--- config.mk ---
export PLATFORM = ihp-sg13g2
export DESIGN_NAME = quiz_round_ctrl
export DESIGN_NICKNAME = d
export VERILOG_FILES = /design/src/rtl/quiz_pkg.sv /design/src/rtl/score_sat.sv /design/src/rtl/quiz_round_ctrl.sv
export SDC_FILE = /design/constraint.sdc
export NUM_CORES = 1
export LEC_CHECK = 0
export BUFFER_PORTS_ARGS = -buffer_cell sg13g2_buf_4
export CORE_UTILIZATION = 45
export CTS_CLUSTER_SIZE = 8
export DETAILED_ROUTE_END_ITERATION = 12
export PLACE_DENSITY = 0.68
export SYNTH_ARGS = -nofsm -noshare
export SYNTH_HDL_FRONTEND = slang
export SYNTH_SLANG_ARGS = --single-unit
export TNS_END_PERCENT = 100
--- constraint.sdc ---
create_clock -name clk -period 2.1 [get_ports clk]
set_clock_uncertainty 0.15 [all_clocks]
set_input_delay 0.105 -clock clk [delete_from_list [all_inputs] [get_ports clk]]
set_output_delay 0.105 -clock clk [all_outputs]
set_load 0.1 [all_outputs]
--- src/rtl/quiz_pkg.sv ---
// Shared types and helpers for the quiz round controller.
// Slice helpers take wide zero-extended buses so any pad width fits.
package quiz_pkg;

    typedef enum logic [2:0] {
        S_IDLE,
        S_WAIT_REL,
        S_ARMED,
        S_LOCKOUT,
        S_DONE
    } state_t;

    localparam int LOCK_CNT_W = 8;
    localparam int MAX_ANS_W  = 32;
    localparam int MAX_BUS_W  = 256;

    function automatic logic is_onehot(input logic [MAX_ANS_W-1:0] v);
        return $onehot(v);
    endfunction

    function automatic logic [MAX_ANS_W-1:0] pad_slice(
        input logic [MAX_BUS_W-1:0] bus,
        input int                   p,
        input int                   w
    );
        logic [MAX_BUS_W-1:0] sh;
        logic [MAX_ANS_W-1:0] r;
        sh = bus >> (p * w);
        r  = '0;
        for (int i = 0; i < MAX_ANS_W; i++) begin
            if (i < w) r[i] = sh[i];
        end
        return r;
    endfunction

endpackage

--- src/rtl/score_sat.sv ---
// One per-player saturating score counter.
module score_sat #(
    parameter int W = 4
) (
    input  logic         clk,
    input  logic         rst,
    input  logic         clr,
    input  logic         inc,
    output logic [W-1:0] score
);

    always_ff @(posedge clk or posedge rst) begin
        if (rst) begin
            score <= '0;
        end else if (clr) begin
            score <= '0;
        end else if (inc && score != '1) begin
            score <= score + 1'b1;
        end
    end

endmodule

--- src/rtl/quiz_round_ctrl.sv ---
// Round controller: arbitrates answer pads, scores, lockout and question step.
// All outputs are registered; scores live in the score_sat instances.
module quiz_round_ctrl
    import quiz_pkg::*;
#(
    parameter int NUM_PLAYERS = 2,
    parameter int NUM_Q       = 9,
    parameter int ANS_W       = 9,
    parameter int SCORE_W     = 4,
    parameter int LOCK_CYCLES = 8,
    parameter int QI_W        = $clog2(NUM_Q),
    parameter int WIN_W       = (NUM_PLAYERS > 1) ? $clog2(NUM_PLAYERS) : 1
) (
    input  logic                           clk,
    input  logic                           rst,
    input  logic                           start,
    input  logic                           bank_sel,
    input  logic [NUM_PLAYERS*ANS_W-1:0]   pad_in,
    input  logic [ANS_W-1:0]               key,
    output logic                           bank_q,
    output logic [QI_W-1:0]                q_idx,
    output logic [NUM_PLAYERS*SCORE_W-1:0] scores,
    output logic [WIN_W-1:0]               winner,
    output logic                           point_pulse,
    output logic                           skip_pulse,
    output logic [NUM_PLAYERS-1:0]         locked,
    output logic                           round_done,
    output logic                           busy
);

    localparam logic [LOCK_CNT_W-1:0] LOCK_LOAD = LOCK_CNT_W'(LOCK_CYCLES - 1);

    state_t                  state;
    logic [LOCK_CNT_W-1:0]   lock_cnt;
    logic [NUM_PLAYERS-1:0]  hit;
    logic [NUM_PLAYERS-1:0]  miss;
    logic [WIN_W-1:0]        win_idx;
    logic [ANS_W-1:0]        slice;
    logic                    start_ok;
    logic                    armed;

    assign start_ok = start && (state == S_IDLE || state == S_DONE);
    assign armed    = (state == S_ARMED);

    // Walk high to low so the lowest-index correct player ends up in win_idx.
    always_comb begin
        hit     = '0;
        miss    = '0;
        win_idx = '0;
        slice   = '0;
        for (int p = NUM_PLAYERS - 1; p >= 0; p--) begin
            slice = ANS_W'(pad_slice(MAX_BUS_W'(pad_in), p, ANS_W));
            if (!locked[p] && is_onehot(MAX_ANS_W'(slice))) begin
                hit[p]  = (slice == key);
                miss[p] = (slice != key);
                if (slice == key) win_idx = WIN_W'(p);
            end
        end
    end

    for (genvar p = 0; p < NUM_PLAYERS; p++) begin : g_score
        score_sat #(
            .W(SCORE_W)
        ) u_score (
            .clk  (clk),
            .rst  (rst),
            .clr  (start_ok),
            .inc  (armed && hit[p] && win_idx == WIN_W'(p)),
            .score(scores[p*SCORE_W +: SCORE_W])
        );
    end

    always_ff @(posedge clk or posedge rst) begin
        if (rst) begin
            state       <= S_IDLE;
            lock_cnt    <= '0;
            bank_q      <= 1'b0;
            q_idx       <= '0;
            winner      <= '0;
            point_pulse <= 1'b0;
            skip_pulse  <= 1'b0;
            locked      <= '0;
            round_done  <= 1'b0;
            busy        <= 1'b0;
        end else begin
            point_pulse <= 1'b0;
            skip_pulse  <= 1'b0;
            unique case (state)
                S_IDLE, S_DONE: begin
                    if (start) begin
                        q_idx      <= '0;
                        locked     <= '0;
                        bank_q     <= bank_sel;
                        round_done <= 1'b0;
                        busy       <= 1'b1;
                        state      <= S_WAIT_REL;
                    end
                end
                S_WAIT_REL: begin
                    if (pad_in == '0) state <= S_ARMED;
                end
                S_ARMED: begin
                    if (|hit) begin
                        winner      <= win_idx;
                        point_pulse <= 1'b1;
                        lock_cnt    <= LOCK_LOAD;
                        state       <= S_LOCKOUT;
                    end else if (|miss) begin
                        locked <= locked | miss;
                        if (&(locked | miss)) begin
                            skip_pulse <= 1'b1;
                            lock_cnt   <= LOCK_LOAD;
                            state      <= S_LOCKOUT;
                        end
                    end
                end
                S_LOCKOUT: begin
                    if (lock_cnt != '0) begin
                        lock_cnt <= lock_cnt - 1'b1;
                    end else if (q_idx == QI_W'(NUM_Q - 1)) begin
                        round_done <= 1'b1;
                        busy       <= 1'b0;
                        state      <= S_DONE;
                    end else begin
                        q_idx  <= q_idx + 1'b1;
                        locked <= '0;
                        state  <= S_WAIT_REL;
                    end
                end
                default: state <= S_IDLE;
            endcase
        end
    end

endmodule

Word-level counts from Yosys, hierarchy flattened
Index checks and enable logic that the tools add are counted.

Muxes and demuxes: 49. Shift-type cells: 0. Bitwise logic cells: 2. Add/sub/neg operators: 20. Multipliers: 0. Eq/ne operators: 23. $lt $le $gt $ge: 0. Divide/modulo/power cells: 0. Reductions and logical operators: 31.

Operator list (count): 8-bit two-way mux (4); 4-bit two-way mux (7); 3-bit two-way mux (7); 1-bit two-way mux (20); 9-bit == test (2); 18-bit logical NOT (1); 9-bit inequality test (2); 1-bit by 1-bit adder with 2-bit output (8); 8-bit case mux with 2 select lines (1); 2-bit inequality test, second input constant (7); 2-bit by 2-bit adder with 3-bit output (4); 4-bit by 1-bit adder with 4-bit output, second input constant (3); 3-bit case mux with 4 select lines (1); 4-bit AND reduction (3); 4-bit by 1-bit adder with 5-bit output (2); 5-bit by 1-bit == test with 1-bit output, second input constant (2); 2-bit two-way mux (5); 1-bit logical AND (9); 3-bit by 3-bit adder with 4-bit output (2); 4-bit inequality test, second input constant (2); 4-bit case mux with 2 select lines (1); 2-bit nonzero test (4); 8-bit nonzero test (1); 8-bit by 1-bit subtractor with 8-bit output, second input constant (1); other kinds (18) (26).

Output and inout bits: 20. Bits in latches: 0. Input port bits: 31. Memories: 0. Bits in writable memories: 0. ROM bits: 0. Word-level logic and storage cells: 137. Bits in registers: 31.

Logic depth before layout (Yosys ltp)
Depth in word-level cells: 14. Mapped depth: 9. Mapped depth without buffers: 8.

By module
Synthesis repeated with hierarchy kept, for this count alone.

Cells, all modules: 286. Area total of the unflattened synthesis: 4076.8 um^2.

By module, submodules not included: quiz_round_ctrl (area an instance 3391.0 um^2, cells each 244, instances 1, seq. area each 1126.7 um^2); score_sat (area an instance 342.9 um^2, cells each 21, instances 2, seq. area each 196.0 um^2).

Worst setup path after synthesis
No wires, ideal clock.

Path type: input to register. From: input pad_in[8]. To: register g_score[1].u_score.score[2]. Setup slack: 0.513 ns. Stages: 9. Library setup time: 0.122 ns. Arrival time: 1.315 ns. Cells stage by stage: buf_8 > xnor2_1 > nor4_1 > o21ai_1 > nand4_1 > o21ai_1 > nand2_2 > nor3_2 > mux2_1.

Cells in the longest elaborated chain, start to end: 7.

Ends and longest elaborated chain: start, declared (RTL line quiz_round_ctrl.sv:18) `input logic [NUM_PLAYERS*ANS_W-1:0] pad_in,`; 4-bit by 1-bit adder with 5-bit output (not written as such) (RTL line quiz_pkg.sv:18) `return $onehot(v);`; 5-bit by 1-bit == test with 1-bit output (RTL line quiz_pkg.sv:18); 1-bit logical AND (RTL line quiz_round_ctrl.sv:53) `if (!locked[p] && is_onehot(MAX_ANS_W'(slice))) begin`; 1-bit two-way mux (*) (RTL line quiz_round_ctrl.sv:53); 1-bit logical AND (*) (RTL line quiz_round_ctrl.sv:68) `.inc (armed && hit[p] && win_idx == WIN_W'(p)),`; 1-bit logical AND (*) (RTL line score_sat.sv:17) `end else if (inc && score != '1) begin`; 2-bit nonzero test (no source line) (*); end signal, assigned (RTL line score_sat.sv:18) `score <= score + 1'b1;`; end, declared (RTL line score_sat.sv:9) `output logic [W-1:0] score`.

Mark *: on every way between the ends. The rest lies on a longest branch, timed or not. A chain may end at the register's enable or synchronous reset.

Final worst setup path
From: register lock_cnt[0]. To: register q_idx[3].

Cells in the longest elaborated chain, start to end: 3.

Ends and longest elaborated chain: start, declared (RTL line quiz_round_ctrl.sv:34) `logic [LOCK_CNT_W-1:0] lock_cnt;`; start signal, assigned (RTL line quiz_round_ctrl.sv:119) `lock_cnt <= lock_cnt - 1'b1;`; 8-bit nonzero test (RTL line quiz_round_ctrl.sv:118) `if (lock_cnt != '0) begin`; 2-bit inequality test (no source line); 4-bit AND reduction (no source line); end signal, assigned (RTL line quiz_round_ctrl.sv:125) `q_idx <= q_idx + 1'b1;`; end, declared (RTL line quiz_round_ctrl.sv:21) `output logic [QI_W-1:0] q_idx,`.

Every way passes these cells.

==> impl_results.md <==
* Measured slew at the worst slew-check pin at 504 ps
* Initial DRC Count at 126
* Mapped cell area at 4000 µm²
* CTS clk-pin slew, worst paths at 40 ps
* Sw Share at 28.6%
* Die Width at 129 µm
* Util after Layout at 57.1%
* Metal2 Use GR at 18.9%
* Critical Path End Type: flop
* Global Route Usage Sum at 7.18%
* Num CTS Buffers at 9
* Comb pwr share at 28.2%
* Vias at 2100
* Layout cell share with drive strength beyond 1 at 18.2%
* Clock latency on the worst-skew pair at 220 ps
* Status: finished, final reports clean
* Syn Inst Count at 277
* Final net count at 373
* Top Ports at 51
* Sequential Power Share at 55.2%
* First-pass GRT wire length at 13.3 mm
* Hpwl dp at 6.60 mm
* CP Launch Type: flop
* Worst min-delay path class: in2reg
* Max-fanout violation count at 0
* Period utilisation layout at 82.5%
* P per Cell Area at 367 nW/µm²
* VDD IR max at 3670 µV
* Area share of the largest cell type after synthesis at 37.9%
* Die Y at 129 µm
* Switching Power at 0.510 mW
* Leakage at 252 nW
* Detailed Route WL at 8.18 mm
* Metal3 GRT Util at 10.8%
* Post-synth top area cell: dfrbpq_1
* Synth area leaders: dfrbpq_1 38%, o21ai_1 5.9%, xnor2_1 5.8%
* Syn_nets at 308
* Syn_area_per_cell at 14.5 µm²
* Initial Util at 47.2%
* Setup bufs post-CTS at 0
* Post-synthesis sequential area ratio at 37.9%
* DRC Markers at 0
* Area added between synthesis and finish at 21.0%
* Critical Path AT at 1680 ps
* CP Cell Sequence: nor4_1 > nand2b_1 > or4_1 > nor2_1 > nand4_1 > xnor2_1 > nor2_1
* Final hold vios at 0
* Core area at 8490 µm²
* Port buffer count at 50
* Gpl congestion at 0.476
* # diodes at 0
* Remaining Overflow, GRT at 0
* Metal4 wire len at 134 µm
* Clk pwr share at 16.7%
* Synthesis Warnings at 1
* Internal power at 1.27 mW
* Max frequency at 0.577 GHz
* Initial antenna violation count at 0
* Slowest-stage cell, CP: nor4_1
* Post-route setup TNS at 0 ps
* Pre-antenna DRT Iters at 4
* Critical path's most frequent cell: nor2_1
* Final setup violation count at 0
* Maxcap violations at 0
* Min cycle time layout at 1730 ps
* CTS tree: built
* WS Path Type: reg2reg
* Headroom to the max-slew limit at 79.9%
* Yosys cell types at 31
* # clock sinks at 31
* H-tree levels at 3
* Count of pins over their slew limit at 0
* Largest net degree at the start of global routing at 9
* Drt wl/cell at 24.0 µm
* Crit path max fanout at 6
* Die area at 16700 µm²
* Flops & latches, synth at 31
* WL Metal3 at 3.39 mm
* WP data required at 2050 ps
* RSZ-0062 raised after global routing: false
* Longest Clk Path Bufs at 2
* WL Metal2 at 4.65 mm
* Metal4 Use GR at 0%
* Vias in the first global route at 2118
* Tap Cells at 0
* Slowest stage delay, CP at 290 ps
* Global routing's busiest layer: Metal2
* Clock Tree Root: buf_4
* Routed Antenna Nets at 0
* Cell Rows at 24
* Via density at 6.16
[power groups by stage]
stage / Combinational [mW] / Sequential, mW / Clock, mW
2_1_floorplan: 0.270 / 1.07 / 0
3_3_place_gp: 0.488 / 0.990 / 0
3_5_place_dp: 0.494 / 0.990 / 0
4_1_cts: 0.500 / 0.981 / 0.304
5_1_grt: 0.545 / 0.992 / 0.329
6_report: 0.501 / 0.982 / 0.296
[placed cells by master (no fill, tap or decap), drive strengths merged, types with 3 or more instances in the layout]
master,n
a21o,5
nand2b,8
dlygate4sd3,3
and2,10
inv,20
mux2,3
nand4,6
dfrbpq,31
nor2,23
xor2,15
o21ai,26
xnor2,16
buf,69
nand3,6
nor3,15
nand2,17
a22oi,3
or2,4
nor2b,8
nor4,15
a221oi,5
a21oi,25
[synth_stat cells, drive strengths merged]
cell type / count
mux2: 3
o21ai: 26
a21oi: 25
inv: 19
nor2b: 8
or2: 4
and2: 10
xor2: 15
or4: 1
a221oi: 5
or3: 2
xnor2: 16
nor3: 15
buf: 9
nor2: 23
nand3b: 2
and4: 1
nand4: 6
dfrbpq: 31
nand3: 6
nor4: 15
nand2: 17
and3: 2
a21o: 5
a22oi: 3
nand2b: 8
[kinds of logic (layout without fill, tap and decap cells)]
| kind of cell | after synthesis | in the layout | share of synthesized area (%) |
|---|---|---|---|
| AOI/OAI and AO/OA | 64 | 64 | 15.8 |
| xor gates and xnor gates | 31 | 31 | 11.2 |
| buffers and inverters | 28 | 92 | 6.12 |
| DFF | 31 | 31 | 37.9 |
| muxes | 3 | 3 | 1.36 |
| and+or+nand+nor | 120 | 120 | 27.6 |
[stage by stage]
stage	setup WS (ps)	power [mW]	cells	instance area, µm²	hold WS [ps]
global route	246	1.87	341	4850	142
floorplan	513	1.34	277	4000	36.6
detailed placement	297	1.48	328	4660	142
global placement	321	1.48	328	4660	138
finish	368	1.78	341	4850	121
CTS	390	1.79	341	4850	108
[state kept, by name, indices dropped and copies added, names as in the netlist, 2 cells and up]
signal and flops:
g_score.u_score.score 8, lock_cnt 8, locked 2, q_idx 4, state 3
[worst max-delay path, delay by kind of cell, from the launching register on]
family                    cells  cell delay, ps
and+or+nand+nor               6            1100
xor gates and xnor gates      1             140
DFF                           1             220
[repair_timing]
| item | 4_1_cts | 5_1_grt |
|---|---|---|
| endpoints found under the hold margin | 6 | 0 |
| resized for setup | 0 | 0 |
| hold buffers | 3 | 0 |
[final timing paths]
check                            startpoint  cells after the start  slack (ps)                          end
max in group asynchronous               rst                      5         840  g_score[0].u_score.score[3]
worst max-delay path            lock_cnt[0]                      7         370                     q_idx[3]
worst min register to register  lock_cnt[7]                      2         150                  lock_cnt[7]
worst min-delay path             pad_in[15]                      6         120                     state[1]
worst max register to register  lock_cnt[0]                      7         370                     q_idx[3]
min in group asynchronous               rst                      3         360                     q_idx[3]
[area by class of cell]
cell class | count | area, µm²
multi-input combinational | 218 | 2240
fill | 487 | 3650
clock inverter | 1 | 5.44
clock buffer | 9 | 131
inverter | 19 | 103
timing repair buffer | 63 | 847
sequential | 31 | 1520
[metal layers]
metal	part of all wire, %	up-vias
Metal3	41	37
Metal1	-	1128
Metal5	0	-
Metal2	57	935
Metal4	1.6	0
Note: power is estimated with default switching activity, not from simulation.
